`src/rtl/light_seq.sv`:
```
// Programmable light-pattern sequencer: a STEPS-entry table of pattern/dwell
// pairs played back in loop, one-shot or ping-pong order, paced by tick.
module light_seq #(
  parameter int unsigned WIDTH   = 6,
  parameter int unsigned STEPS   = 8,
  parameter int unsigned DWELL_W = 8,
  parameter int unsigned SW      = $clog2(STEPS)
) (
  input  logic               clk,
  input  logic               rst,
  input  logic               tick,
  input  logic               start,
  input  logic               stop,
  input  logic               pause,
  input  logic [1:0]         mode,
  input  logic [SW-1:0]      last_step,
  input  logic               wr_en,
  input  logic [SW-1:0]      wr_addr,
  input  logic [WIDTH-1:0]   wr_pattern,
  input  logic [DWELL_W-1:0] wr_dwell,
  output logic [WIDTH-1:0]   light,
  output logic [SW-1:0]      step,
  output logic               busy,
  output logic               done
);

  typedef enum logic { IDLE, RUN } state_t;
  typedef enum logic { UP, DOWN } dir_t;
  typedef enum logic [1:0] {
    M_LOOP    = 2'd0,
    M_ONESHOT = 2'd1,
    M_PING    = 2'd2,
    M_LOOP3   = 2'd3
  } mode_t;

  localparam logic [SW-1:0] MAX_STEP = SW'(STEPS - 1);

  state_t               state;
  dir_t                 dir;
  mode_t                mode_r;
  logic [SW-1:0]        last_r;
  logic [DWELL_W-1:0]   cnt;

  logic [WIDTH-1:0]     pat_mem [STEPS];
  logic [DWELL_W-1:0]   dw_mem  [STEPS];

  logic [SW-1:0]        last_clamp;
  logic [SW-1:0]        nxt_step;
  dir_t                 nxt_dir;
  logic                 fin;

  always_comb begin
    last_clamp = (last_step > MAX_STEP) ? MAX_STEP : last_step;
  end

  // Successor of the current step once its dwell has expired.
  always_comb begin
    nxt_step = step;
    nxt_dir  = dir;
    fin      = 1'b0;
    case (mode_r)
      M_ONESHOT: begin
        if (step < last_r) nxt_step = step + SW'(1);
        else               fin      = 1'b1;
      end
      M_PING: begin
        if (last_r == '0) begin
          nxt_step = '0;
        end else if (dir == UP) begin
          if (step < last_r) begin
            nxt_step = step + SW'(1);
          end else begin
            nxt_dir  = DOWN;
            nxt_step = last_r - SW'(1);
          end
        end else begin
          if (step != '0) begin
            nxt_step = step - SW'(1);
          end else begin
            nxt_dir  = UP;
            nxt_step = SW'(1);
          end
        end
      end
      default: begin
        nxt_step = (step < last_r) ? step + SW'(1) : '0;
      end
    endcase
  end

  // Table reads in the control block see pre-write contents, so a load
  // coinciding with a write to the same entry picks up the old value.
  always_ff @(posedge clk or negedge rst) begin
    if (!rst) begin
      for (int unsigned i = 0; i < STEPS; i++) begin
        pat_mem[i] <= '0;
        dw_mem[i]  <= '0;
      end
    end else if (wr_en && (wr_addr <= MAX_STEP)) begin
      pat_mem[wr_addr] <= wr_pattern;
      dw_mem[wr_addr]  <= wr_dwell;
    end
  end

  always_ff @(posedge clk or negedge rst) begin
    if (!rst) begin
      state  <= IDLE;
      dir    <= UP;
      mode_r <= M_LOOP;
      last_r <= '0;
      cnt    <= '0;
      light  <= '0;
      step   <= '0;
      busy   <= 1'b0;
      done   <= 1'b0;
    end else begin
      done <= 1'b0;
      if (stop) begin
        state <= IDLE;
        dir   <= UP;
        cnt   <= '0;
        light <= '0;
        step  <= '0;
        busy  <= 1'b0;
      end else if (start) begin
        state  <= RUN;
        mode_r <= mode_t'(mode);
        last_r <= last_clamp;
        dir    <= UP;
        step   <= '0;
        light  <= pat_mem[0];
        cnt    <= dw_mem[0];
        busy   <= 1'b1;
      end else if (state == RUN && tick && !pause) begin
        if (cnt != '0) begin
          cnt <= cnt - DWELL_W'(1);
        end else if (fin) begin
          state <= IDLE;
          dir   <= UP;
          light <= '0;
          step  <= '0;
          busy  <= 1'b0;
          done  <= 1'b1;
        end else begin
          step  <= nxt_step;
          dir   <= nxt_dir;
          light <= pat_mem[nxt_step];
          cnt   <= dw_mem[nxt_step];
        end
      end
    end
  end

endmodule

```
`config.mk`:
```
export PLATFORM = ihp-sg13g2
export DESIGN_NAME = light_seq
export DESIGN_NICKNAME = d
export VERILOG_FILES = /design/src/rtl/light_seq.sv
export SDC_FILE = /design/constraint.sdc
export NUM_CORES = 1
export LEC_CHECK = 0
export ABC_AREA = 1
export BUFFER_PORTS_ARGS = -buffer_cell sg13g2_buf_2
export CORE_MARGIN = 20
export CORE_UTILIZATION = 25
export CTS_CLUSTER_DIAMETER = 100
export DETAILED_ROUTE_END_ITERATION = 16
export GPL_TIMING_DRIVEN = 0
export SETUP_SLACK_MARGIN = 0.3
export SLEW_MARGIN = 30
export SYNTH_ARGS = -nofsm -noshare
export SYNTH_HDL_FRONTEND = slang
export SYNTH_SLANG_ARGS = --single-unit
```
`constraint.sdc`:
```
create_clock -name clk -period 1.5 [get_ports clk]
set_clock_uncertainty 0.1 [all_clocks]
set_input_delay 0.45 -clock clk [delete_from_list [all_inputs] [get_ports clk]]
set_output_delay 0.45 -clock clk [all_outputs]
set_load 0.02 [all_outputs]
```
### Word level (Yosys, flattened, before mapping)

Index checks and enable logic that the tools add are counted.

| word-level totals | value |
|---|---|
| input bits | 29 |
| register bits after elaboration | 137 |
| output and inout bits | 11 |
| logic and storage cells | 110 |

| cells by class | value |
|---|---|
| equal/unequal tests | 5 |
| multiplexer cells | 55 |
| reductions and logical operators | 15 |
| $lt $le $gt $ge | 4 |
| $add $sub $neg | 4 |
| bitwise operators | 3 |

Operators with widths:

| cell | count |
|---|---|
| bitwise mux 64 bit | 1 |
| two-way mux 8 bit | 8 |
| bitwise mux 48 bit | 1 |
| two-way mux 6 bit | 8 |
| two-way mux 3 bit | 11 |
| binary-select mux 8 bit (select 3 bit) | 1 |
| demux 8 bit (select 3 bit) | 1 |
| two-way mux 1 bit | 21 |
| binary-select mux 6 bit (select 3 bit) | 1 |
| demux 6 bit (select 3 bit) | 1 |
| nonzero test 3 bit | 3 |
| >= comparator 4 bit, second input constant | 2 |
| inverter 3 -> 4 bit | 2 |
| nonzero test 8 bit | 1 |
| subtractor 8 x 1 -> 8 bit, second input constant | 1 |
| one-hot mux 3 bit (2 select lines) | 1 |
| AND reduction 2 bit | 3 |
| subtractor 3 x 1 -> 3 bit, second input constant | 2 |
| less-than comparator 4 x 1 -> 1 bit, second input constant | 1 |
| inequality test 4 x 3 -> 1 bit, second input constant | 1 |
| inequality test 4 bit, second input constant | 1 |
| AND reduction 4 bit | 1 |
| nonzero test 4 bit | 1 |
| adder 3 x 1 -> 3 bit, second input constant | 1 |
| other kinds (9) | 11 |

### Depth between registers and ports, before layout

Gate-level depths: netlist of the first run.

| depth | value |
|---|---|
| depth after elaboration | 14 |
| mapped depth | 18 |
| mapped depth without buffers | 17 |

### Worst setup path after synthesis of the first run

OpenSTA, ideal clock, no wires.

| timing path | value |
|---|---|
| path kind | reg2reg |
| from | register step[2] |
| to | register light[3] |
| required time | 1,280 ps |
| slack | -73 ps |
| arrival time | 1,352 ps |
| clock period less this slack | 1,573 ps |
| setup time | 120 ps |
| stages on the path, launching flop included | 17 |
| cells stage by stage | dfrbpq_1 > inv_2 > nor2_2 > nor2_1 > nand2_2 > nand2_2 > nand2b_1 > or2_1 > buf_2 > nand3_1 > buf_8 > buf_8 > buf_8 > o21ai_1 > nand3_1 > nand3_1 > nand2_1 |

| on the way | value |
|---|---|
| cells in the longest elaborated chain, start to end | 14 |

Ends and longest elaborated chain:

| what | RTL line | text |
|---|---|---|
| start: declaration | 22 | `output logic [SW-1:0] step,` |
| start signal: assignment | 145 | `step <= nxt_step;` |
| adder 3 x 1 -> 3 bit, or another cell as far along | 63, 71, 86 |  |
| two-way mux 3 bit (on tied branches) | 70, 77 |  |
| two-way mux 3 bit | 69 | `end else if (dir == UP) begin` |
| two-way mux 3 bit | 67 | `if (last_r == '0) begin` |
| one-hot mux 3 bit (2 select lines) | 61 | `case (mode_r)` |
| inverter 3 -> 4 bit (not written as such) | 147 | `light <= pat_mem[nxt_step];` |
| binary-select mux 6 bit (select 3 bit) | 147 |  |
| two-way mux 6 bit (not written as such) (2 in series) | 147 |  |
| two-way mux 6 bit * | 137 | `end else if (fin) begin` |
| two-way mux 6 bit * | 135 | `if (cnt != '0) begin` |
| two-way mux 6 bit * | 134 | `end else if (state == RUN && tick && !pause) begin` |
| two-way mux 6 bit * | 125 | `end else if (start) begin` |
| two-way mux 6 bit * | 118 | `if (stop) begin` |
| end signal: assignment | 131 | `light <= pat_mem[0];` |
| end signal: assignment | 147 |  |
| end: declaration | 21 | `output logic [WIDTH-1:0] light,` |

Mark *: on every way between the ends. The rest lies on a longest branch, timed or not. The select of a mux whose other input is x is not followed.
A chain may end at the register's enable or synchronous reset.

### Final worst setup path of the first run

| timing path | value |
|---|---|
| from | register step[0] |
| to | register cnt[2] |

| on the way | value |
|---|---|
| cells in the longest elaborated chain, start to end | 14 |

Ends and longest elaborated chain:

| what | RTL line | text |
|---|---|---|
| adder 3 x 1 -> 3 bit, or another cell as far along | 63, 71, 86 |  |
| two-way mux 3 bit (on tied branches) | 70, 77 |  |
| two-way mux 3 bit | 69 |  |
| two-way mux 3 bit | 67 |  |
| one-hot mux 3 bit (2 select lines) | 61 |  |
| inverter 3 -> 4 bit (not written as such) | 148 | `cnt <= dw_mem[nxt_step];` |
| binary-select mux 8 bit (select 3 bit) | 148 |  |
| two-way mux 8 bit (not written as such) (2 in series) | 148 |  |
| two-way mux 8 bit | 137 |  |
| two-way mux 8 bit | 135 |  |
| two-way mux 8 bit | 134 |  |
| two-way mux 8 bit | 125 |  |
| two-way mux 8 bit | 118 |  |
| end signal: assignment | 132 | `cnt <= dw_mem[0];` |
| end signal: assignment | 136 | `cnt <= cnt - DWELL_W'(1);` |
| end signal: assignment | 148 |  |
| end: declaration | 42 | `logic [DWELL_W-1:0] cnt;` |

Parallel ways exist; a longest one is shown, timed or not. The select of a mux whose other input is x is not followed.

==> results of run 1 <==
cells in the mapped netlist, types with 8 or more instances:
library cell and number:
nand2b_1 32, nand4_1 13, nand3_1 72, nand2_1 176, buf_1 29, a21oi_1 40
inv_2 10, buf_8 16, dfrbpq_1 137, nand2_2 10, nor2_2 10, a22oi_1 8
o21ai_1 138, inv_1 51, nor2_1 31
metrics by stage:
step                      total power (uW)  util (%)  setup TNS [ns]  setup WS, ns  hold slack [ns]
after floorplan                       7280         -        -0.00167     -0.000836            0.166
after global placement                7810      26.4         -136.41         -1.02            0.175
after detailed placement              7930      27.4          -32.17        -0.849            0.179
after CTS                            13200      34.0           -5.14        -0.391            0.129
after global routing                 13900      35.6          -10.09        -0.660            0.130
final                                13500      35.6           -7.73        -0.516            0.154
timing repair:
action,4_1_cts,5_1_grt
hold endpoints to repair,0,0
setup endpoints to repair,117,106
setup buffers,99,45
gates resized for setup,143,64
pin swaps,47,35
area by class of cell:
cell class | instances | area, um^2
Fill cell | 3135 | 32400
Sequential cell | 137 | 6740
Multi-Input combinational cell | 568 | 5100
Timing Repair Buffer | 255 | 3120
Clock buffer | 51 | 1520
Buffer | 52 | 963
Inverter | 63 | 417
Clock inverter | 9 | 49.0
worst max-delay path, cell delays in order (launching register included):
cell,delay [ns]
dfrbpq_2,0.23
inv_4,0.04
nand2_2,0.03
nand2_2,0.05
nand2_2,0.05
buf_2,0.08
nand2_2,0.09
nand2_2,0.05
nand3_1,0.09
nand2_1,0.06
nand2_2,0.12
buf_1,0.10
buf_1,0.07
buf_1,0.07
buf_1,0.07
buf_1,0.07
buf_1,0.06
nand4_1,0.05
nand3_1,0.11
nand3_1,0.07
nand3_1,0.13
nand2_1,0.07
a21oi_2,0.05
per-layer routing:
layer   vias up  global-route usage, %  part of all wire, %
Metal5        -                      0                 0.13
Metal4        4                  0.283                  6.5
Metal3      304                   10.0                   44
Metal2     3349                   15.3                   50
Metal1     3466                      -                    -
how the worst max path moves through the flow:
stage / cells past startpoint / start / end / slack (ns)
2_1_floorplan: 16 / step[2] / light[3] / -0.0008
3_3_place_gp: 1 / rst / pat_mem[2] / -1.02
3_5_place_dp: 17 / last_r[1] / light[4] / -0.85
4_1_cts: 18 / last_r[1] / light[4] / -0.39
5_1_grt: 24 / step[0] / dir / -0.66
6_report: 22 / step[0] / cnt[2] / -0.52
state kept, by name, summed over array words and instances (netlist names):
signal	flops
pat_mem	48
state	1
mode_r	2
step	3
dir	1
cnt	8
light	6
last_r	3
done	1
dw_mem	64
kinds of logic after synthesis:
logic type / Yosys count / share of synthesized area, %
AOI/OAI and AO/OA: 197 / 14.6
xor gates and xnor gates: 5 / 0.569
buffers and inverters: 115 / 8.19
DFF: 137 / 52.6
muxes: 3 / 0.426
and+or+nand+nor: 363 / 23.7
report_power, final:
| group | internal, uW | total, uW | switching (uW) |
|---|---|---|---|
| registers | 5800 | 6060 | 269 |
| logic | 1500 | 2820 | 1330 |
| clock network | 3190 | 4590 | 1390 |
==> summary.md, run 1 <==
| Metric | Value |
|---|---|
| Metal3 wire len | `between 15 and 20 mm` |
| Most common cell after layout, fill and taps aside | `nand2_1` |
| Worst r2r dst | `cnt[2]` |
| Leak | `about 2.2 uW` |
| Via density | `between 6 and 7` |
| Max Root-Sink Buffers | `3` |
| Synth Flop Type | `dfrbpq_1` |
| Final min period | `2.02 ns` |
| Seq/Total Area, Yosys | `between 50% and 60%` |
| Critical path class | `flop to flop` |
| All-Layer GR Usage | `6.26%` |
| Peak supply drop | `approximately 16,000 uV` |
| Starting DRT DRC Count | `505` |
| Final setup violation count | `17` |
| Die H | `roughly 270 um` |
| Root Driver | `buf_8` |
| R2R Setup Slk | `-0.52 ns` |
| Syn Inst Count | `just over 800` |
| Initial Utilization | `25.4%` |
| Worst Max-Slew Pin Slew | `about 0.26 ns` |
| Slew margin rel. | `89.6%` |
| Syn nets | `roughly 850` |
| Crit path capture type | `flop` |
| Tcrit/Tclk final | `134%` |
| Placer Congestion | `0.472` |
| Final instance area | `~18,000 um^2` |
| Synth top area cells | `dfrbpq_1 (53%), nand2_1 (10%), o21ai_1 (9.8%)` |
| Slew Viols, Final | `0` |
| Final Non-Filler Cells | `1,135` |
| Hold Fails Final Rpt | `0` |
| Antenna diodes | `0` |
| Die X | `266 um` |
| Min-Delay Path Class | `input port to flop` |
| ANT nets after route | `0` |
| Via count | `about 7.1k` |
| RSZ-0062 raised after global routing | `yes` |
| Reg2Reg Depth | `22` |
| CTS Hold Bufs | `0` |
| Seq cells post-synth | `137` |
| Failing checks | `max-fanout violations, negative setup slack` |
| Initial antenna violation count | `0` |
| Number of global-route vias before repair | `between 6k and 7k` |
| Warnings, synthesis | `1` |
| Clock Latency Late Sink | `0.37 ns` |
| Metal2 WL | `17.2 mm` |
| Cells after DPL | `~930` |
| Most area-hungry cell type in the Yosys netlist | `dfrbpq_1` |
| Synth unique cells | `31` |
| CTS Buf Count | `49` |
| Most frequent cells in the layout | `nand2_1 (163), buf_1 (152), o21ai_1 (138), dfrbpq_1 (123), nand3_1 (72)` |
| Final #Nets | `1,155` |
| CP Launch Type | `flop` |
| Clk sinks | `~140` |
| Worst path arrival time | `between 2 and 2.5 ns` |
| CTS tree | `built` |
| Crit Path Max Fanout | `5` |
| WL/cell | `roughly 31 um` |
| Largest net degree at the start of global routing | `17` |
| Hold Path Stages | `3` |
| IO Port Bufs | `39` |
| Layout area overhead | `40.2%` |
| Total wire length | `around 35 mm` |
| Hold wc startpoint | `wr_pattern[2]` |
| Row count | `59` |
| PwrDens | `753 nW/um^2` |
| WL Metal4 | `roughly 2.3 mm` |
| DIE AREA | `about 71,000 um^2` |
| Synth Area per Inst | `15.6 um^2` |
| H-tree Lvls | `5` |
| Grt ovf | `0` |
| N_taps | `0` |
| CP required | `approximately 1.7 ns` |
| Layout cell share with drive strength beyond 1 | `roughly a quarter` |
| Max-fanout violation count | `1` |
| First drt pass iteration count | `4` |
| Ports | `40` |
| FF-to-FF Start | `step[0]` |
| Worst setup margin | `-0.516 ns` |
| Cell Area, Placed | `between 10,000 and 15,000 um^2` |
| CTS clk-pin slew, worst paths | `roughly 0.02 ns` |
| DP Wirelength | `between 20 and 25 mm` |
| Max Cap Viol | `0` |
| First-pass GRT wire length | `49.8 mm` |
| Run status | `finished with violations` |
| Fmax | `about 0.50 GHz` |
| Core footprint | `50,300 um^2` |
| Syn Std Cell Area | `12,800 um^2` |
| Synth top area share | `a little over half` |
| Hold EP | `pat_mem[2]` |
| Drt drc | `0` |
(Power assumes the default switching activity.)
==> run 2: changes to the inputs <==
--- a/config.mk
+++ b/config.mk
@@ -5,7 +5,6 @@
 export SDC_FILE = /design/constraint.sdc
 export NUM_CORES = 1
 export LEC_CHECK = 0
-export ABC_AREA = 1
 export BUFFER_PORTS_ARGS = -buffer_cell sg13g2_buf_2
 export CORE_MARGIN = 20
 export CORE_UTILIZATION = 25
@@ -13,6 +12,7 @@
 export DETAILED_ROUTE_END_ITERATION = 16
 export GPL_TIMING_DRIVEN = 0
 export SETUP_SLACK_MARGIN = 0.3
+export SKIP_CTS_REPAIR_TIMING = 1
 export SLEW_MARGIN = 30
 export SYNTH_ARGS = -nofsm -noshare
 export SYNTH_HDL_FRONTEND = slang
==> run 2 against run 1 <==
Effect of this change: clock power decreased by 0.9%; final area decreased by 8.9%; hold slack got worse by 0.035 ns; count of clock-buffer cells in the layout decreased by 1; highest routed layer is now Metal4; sequential share of layout area increased by 3.6 points; the flow still finishes with violations (max-fanout violations, negative setup slack); final cell count decreased by 31%; combinational power decreased by 46%; utilization decreased by 2.5 points; register-to-register slack about the same; first-iteration DRC count decreased by 45%; non-clock buffer count decreased by 114; synthesized area decreased by 0.68%.
==> summary.md, run 2 <==
| Metric | Value |
|---|---|
| Run status | `finished with violations` |
| Failing checks | `max-fanout violations, negative setup slack` |
| Syn Inst Count | `584` |
| Max Cap Viol | `0` |
| WL/cell | `35.6 um` |
| H-tree Lvls | `5` |
| Min-Delay Path Class | `input port to flop` |
| Cells after DPL | `between 600 and 700` |
| Layout area overhead | `28.7%` |
| DP Wirelength | `roughly 20 mm` |
| Worst path arrival time | `between 2 and 2.5 ns` |
| Crit-path max cell delay | `between 0.2 and 0.25 ns` |
| R2R Setup Slk | `-0.52 ns` |
| First-pass GRT wire length | `approximately 40 mm` |
| Most frequent cells in the layout | `mux2_1 (127), dfrbpq_1 (126), buf_1 (92), buf_8 (72), buf_2 (38)` |
| Antenna diodes | `0` |
| Max FFs per register | `64` |
| Grt ovf | `0` |
| Final instance area | `16,300 um^2` |
| Starting DRT DRC Count | `277` |
| Crit Path Max Fanout | `8` |
| Clock Latency Late Sink | `roughly 0.37 ns` |
| Cell Area, Placed | `around 14,000 um^2` |
| Syn Std Cell Area | `around 13,000 um^2` |
| Most frequent cell after synthesis | `dfrbpq_1` |
| Reg2Reg Depth | `12` |
| Hold wc startpoint | `pause` |
| Worst path bufs/invs | `4` |
| CP required | `between 1.5 and 2 ns` |
| Warnings, synthesis | `1` |
| DIE AREA | `around 70,000 um^2` |
| Synth top area share | `a little over half` |
| Hold Path Stages | `2` |
| Most common cell after layout, fill and taps aside | `mux2_1` |
| All-Layer GR Usage | `under 10%` |
| Root Driver | `buf_8` |
| First drt pass iteration count | `5` |
| Row count | `58` |
| Initial antenna violation count | `0` |
| Drt drc | `0` |
| Max-fanout violation count | `1` |
| Initial Utilization | `25.7%` |
| Number of global-route vias before repair | `around 5.4k` |
| Crit path capture type | `flop` |
| Layout cell share with drive strength beyond 1 | `between 20 and 30%` |
| Largest Register | `dw_mem` |
| Delay-heaviest family, CP | `compound AO/OA/AOI/OAI gates` |
| Final min period | `around 2.0 ns` |
| Placer Congestion | `0.473` |
| Seq/Total Area, Yosys | `about 53%` |
| Critical path's most frequent cell | `buf_8` |
| Final setup violation count | `17` |
| Slew margin rel. | `89.9%` |
| CP Launch Type | `flop` |
| Leak | `roughly 2.2 uW` |
| Worst Max-Slew Pin Slew | `about 0.25 ns` |
| Worst setup margin | `-0.516 ns` |
| Total wire length | `~28 mm` |
| Slowest cell on the critical path | `a221oi_1` |
| Critical Path, Cell by Cell | `buf_8 > nand2b_2 > mux2_1 > a221oi_1 > o21ai_1 > a221oi_1 > buf_8 > buf_8 > buf_8 > mux4_1 > o21ai_1 > a21oi_1` |
| Via density | `roughly 6.7` |
| Most area-hungry cell type in the Yosys netlist | `dfrbpq_1` |
| CTS tree | `built` |
| CTS Buf Count | `49` |
| Die X | `~270 um` |
| Worst r2r dst | `cnt[3]` |
| Die H | `around 270 um` |
| Synth top area cells | `dfrbpq_1 (53%), mux2_1 (18%), mux4_1 (4.8%)` |
| ANT nets after route | `0` |
| Fmax | `0.496 GHz` |
| N_taps | `0` |
| Syn nets | `around 600` |
| Final Non-Filler Cells | `780` |
| Max Root-Sink Buffers | `3` |
| Largest net degree at the start of global routing | `17` |
| Slew Viols, Final | `0` |
| Via count | `about 5.3k` |
| Synth unique cells | `35` |
| Dpl ws | `-1.08 ns` |
| Leading cell types by count after synthesis | `dfrbpq_1 (137), mux2_1 (128), o21ai_1 (36)` |
| Tcrit/Tclk final | `134%` |
| IO Port Bufs | `23` |
| Synth Area per Inst | `21.7 um^2` |
| Seq cells post-synth | `roughly 140` |
| Core footprint | `~50,000 um^2` |
| FF-to-FF Start | `last_r[2]` |
| Critical path class | `flop to flop` |
| Ports | `40` |
| Synth Flop Type | `dfrbpq_1` |
| RSZ-0062 raised after global routing | `yes` |
| Hold Fails Final Rpt | `0` |
| Fin Setup TNS | `-7.23 ns` |
| Final #Nets | `~800` |
| Clk sinks | `roughly 140` |
| Largest regs | `dw_mem x64, pat_mem x48, cnt x8` |
| Peak supply drop | `11,200 uV` |
| PwrDens | `approximately 750 nW/um^2` |
| CTS clk-pin slew, worst paths | `0.03 ns` |
| Hold EP | `done` |
-- run 2: cells by family after synthesis --
kind of cell    share of synthesized area [%]
mux                                      23.3
flops                                    52.9
simple gates                             9.85
compound gates                           6.95
buf+inv                                  6.53
xor+xnor                                0.458
-- run 2: area by class of cell --
cell class	count	area (um^2)
clock inverters	9	49.0
plain buffers	56	1060
multi-input cells	374	5230
inverters	17	111
clock buffers	50	1510
flip-flops and latches	137	6730
fillers	3070	32900
repair buffers	137	1630
-- run 2: how the worst max path moves through the flow --
stage	depth (start not counted)	endpoint	from	slack, ns
after global routing	15	cnt[0]	last_r[2]	-0.60
after CTS	16	cnt[0]	last_r[0]	-1.10
after floorplan	12	light[4]	step[2]	-0.21
final	12	cnt[3]	last_r[2]	-0.52
after detailed placement	16	cnt[0]	last_r[0]	-1.08
after global placement	1	pat_mem[26]	rst	-1.04
-- run 2: where the power goes --
| group | internal [uW] | switching, uW |
|---|---|---|
| registers | 5850 | 283 |
| clock network | 3180 | 1360 |
| logic | 923 | 596 |
-- run 2: routing by layer --
metal | wire length [um] | part of all wire, % | vias to the layer above | global-route usage, %
Metal1 | - | - | 2595 | -
Metal2 | 14000 | 50 | 2520 | 11.7
Metal3 | 13100 | 47 | 135 | 8.83
Metal4 | 710 | 2.6 | 0 | 0.0185
Metal5 | 0 | 0 | - | 0
-- run 2: through the flow --
| step | hold WS [ns] | power (uW) | util, % |
|---|---|---|---|
| 3_3_place_gp | 0.208 | 7390 | 26.8 |
| 2_1_floorplan | 0.191 | 7040 | - |
| 3_5_place_dp | 0.207 | 7440 | 27.5 |
| 4_1_cts | 0.100 | 12000 | 30.7 |
| 6_report | 0.119 | 12200 | 33.1 |
| 5_1_grt | 0.0902 | 12600 | 33.1 |
-- run 2: worst reg2reg max path, stage by stage, from the launching register on --
cell and delay (ns):
dfrbpq_1 0.18, buf_8 0.08, nand2b_2 0.08, mux2_1 0.16
a221oi_1 0.18, o21ai_1 0.11, a221oi_1 0.22, buf_8 0.15
buf_8 0.09, buf_8 0.09, mux4_1 0.15, o21ai_1 0.18
a21oi_1 0.10
==> run 3: changes to the inputs <==
--- a/config.mk
+++ b/config.mk
@@ -5,6 +5,7 @@
 export SDC_FILE = /design/constraint.sdc
 export NUM_CORES = 1
 export LEC_CHECK = 0
+export ABC_AREA = 1
 export BUFFER_PORTS_ARGS = -buffer_cell sg13g2_buf_2
 export CORE_MARGIN = 20
 export CORE_UTILIZATION = 25
==> run 3 against run 2 <==
Effect of this change: the run still ends with max-fanout violations, negative setup slack unresolved; sequential power is 1% lower; hold slack better by 0.033 ns; die area up 0.59%; via count up 26%; final cell count grew 35%; power is 6.8% higher; setup slack gained 0.046 ns; register-to-register slack improved by 0.05 ns; maximum frequency grew 2.3%; count of clock-buffer cells in the layout up 1; critical path type unchanged; largest power group unchanged; highest routed layer unchanged.
==> summary.md, run 3 (synthesis results as in run 1) <==
| Metric | Value |
|---|---|
| Max FFs per register | `between 60 and 70` |
| Grt ovf | `0` |
| Util after Layout | `33.4%` |
| IO Port Bufs | `39` |
| H-tree Lvls | `5` |
| Clock power frac | `between 30% and 40%` |
| Worst Max-Slew Pin Slew | `between 0.2 and 0.3 ns` |
| First-pass GRT wire length | `45.7 mm` |
| Comb power frac | `a little under a fifth` |
| Slew Viols, Final | `0` |
| Clock Latency Late Sink | `~0.37 ns` |
| First drt pass iteration count | `4` |
| Largest Register | `dw_mem` |
| Row count | `59` |
| Hold wc startpoint | `wr_pattern[2]` |
| Antenna diodes | `0` |
| Hold EP | `pat_mem[2]` |
| Crit Path Max Fanout | `8` |
| Max Root-Sink Buffers | `3` |
| CTS Buf Count | `just under 50` |
| Number of global-route vias before repair | `6,400` |
| DIE AREA | `between 70,000 and 80,000 um^2` |
| All-Layer GR Usage | `roughly 5.8%` |
| Run status | `finished with violations` |
| Ports | `40` |
| Total wire length | `approximately 32 mm` |
| RSZ-0062 raised after global routing | `yes` |
| Final #Nets | `between 1k and 1.5k` |
| Core footprint | `approximately 50,000 um^2` |
| Crit path capture type | `flop` |
| Net load switching power | `2820 uW` |
| Die H | `266 um` |
| Failing checks | `max-fanout violations, negative setup slack` |
| CP required | `between 1.5 and 2 ns` |
| Most frequent cells in the layout | `nand2_1 (167), o21ai_1 (138), dfrbpq_1 (124), buf_1 (81)` |
| Max Cap Viol | `0` |
| Via count | `roughly 6.6k` |
| Most common cell after layout, fill and taps aside | `nand2_1` |
| Worst setup margin | `-0.471 ns` |
| Worst r2r dst | `cnt[3]` |
| Fmax | `0.507 GHz` |
| Multi-input gate area | `between 5000 and 6000 um^2` |
| Placer Congestion | `0.472` |
| Reg2Reg Depth | `19` |
| Cell Area, Placed | `between 10,000 and 15,000 um^2` |
| Die X | `266 um` |
| Internal power | `10,200 uW` |
| CTS tree | `built` |
| R2R Setup Slk | `-0.47 ns` |
| Initial antenna violation count | `0` |
| Layout area overhead | `31.6%` |
| Max-fanout violation count | `1` |
| Initial Utilization | `around a quarter` |
| Worst path arrival time | `around 2.1 ns` |
| Register area | `6740 um^2` |
| FILL cells | `between 3k and 4k` |
| Largest regs | `dw_mem x64, pat_mem x48, cnt x8` |
| Root Driver | `buf_8` |
| Drt drc | `0` |
| WL/cell | `approximately 30 um` |
| Final min period | `1.97 ns` |
| Sequential Power Share | `between 40% and 50%` |
| Final instance area | `about 17,000 um^2` |
| Layout cell share with drive strength beyond 1 | `about a quarter` |
| ANT nets after route | `0` |
| Largest net degree at the start of global routing | `17` |
| Final setup violation count | `19` |
| DP Wirelength | `23.6 mm` |
| CP Launch Type | `flop` |
| CTS clk-pin slew, worst paths | `~0.030 ns` |
| Min-Delay Path Class | `input port to flop` |
| Hold Path Stages | `3` |
| Peak supply drop | `~16,000 uV` |
| Via density | `6.29` |
| FF-to-FF Start | `step[0]` |
| Slew margin rel. | `89.5%` |
| Leak | `2.22 uW` |
| Tcrit/Tclk final | `131%` |
| Hold Fails Final Rpt | `0` |
| PwrDens | `776 nW/um^2` |
| Clk sinks | `137` |
| N_taps | `0` |
| Starting DRT DRC Count | `432` |
| Switching Fraction | `about 22%` |
| Critical path class | `flop to flop` |
## run 3: layer usage
metal	share of wire [%]	GRT usage (%)	routed length (um)
Metal3	46	9.64	14700
Metal5	0	0	0
Metal2	50	13.8	16000
Metal4	3.8	0	1210
## run 3: worst max-delay path by stage
stage               from         end  slack (ns)  depth (start not counted)
6_report         step[0]      cnt[3]       -0.47                         19
5_1_grt        last_r[0]    light[5]       -0.55                         18
4_1_cts        last_r[1]    light[4]       -0.86                         17
3_5_place_dp   last_r[1]    light[4]       -0.85                         17
3_3_place_gp         rst  pat_mem[2]       -1.02                          1
2_1_floorplan    step[2]    light[3]     -0.0008                         16
## run 3: per-stage QoR
step,cells,setup slack (ns),total power (uW),TNS [ns],hold WS (ns)
2_1_floorplan,820,-0.000836,7280,-0.00167,0.166
3_3_place_gp,859,-1.02,7810,-136.41,0.175
3_5_place_dp,931,-0.849,7930,-32.17,0.179
4_1_cts,991,-0.865,12500,-11.70,0.129
5_1_grt,1051,-0.553,13400,-8.61,0.132
6_report,1051,-0.471,13000,-6.42,0.152
## run 3: layout make-up
type                    instances  share of cell area [%]
plain buffers                  52                    5.20
clock buffers                  51                    9.04
clock inverters                 9                   0.292
inverters                      63                    2.26
multi-input cells             568                    30.3
flip-flops and latches        137                    40.1
repair buffers                171                    12.8
## run 3: worst max-delay path, cell delays in order, from the launching register on
cell and delay (ns):
dfrbpq_2 0.22, buf_1 0.09, buf_1 0.08, nand2_1 0.08, nand2_1 0.08, nand2_1 0.07
nand3_1 0.05, nand2_1 0.08, nand2_2 0.08, nand3_1 0.13, buf_8 0.13, buf_8 0.08
buf_16 0.07, buf_16 0.07, nand2_1 0.03, nand3_1 0.10, nand3_1 0.09, nand3_1 0.12
nand2_1 0.07, a21oi_2 0.05
## run 3: power by group through the flow
| stage | combinational, uW | sequential [uW] | clock [uW] |
|---|---|---|---|
| after floorplan | 1270 | 6020 | 0 |
| after global placement | 1720 | 6090 | 0 |
| after detailed placement | 1850 | 6070 | 0 |
| after CTS | 1870 | 6040 | 4580 |
| after global routing | 2590 | 6100 | 4750 |
| final | 2400 | 6060 | 4560 |
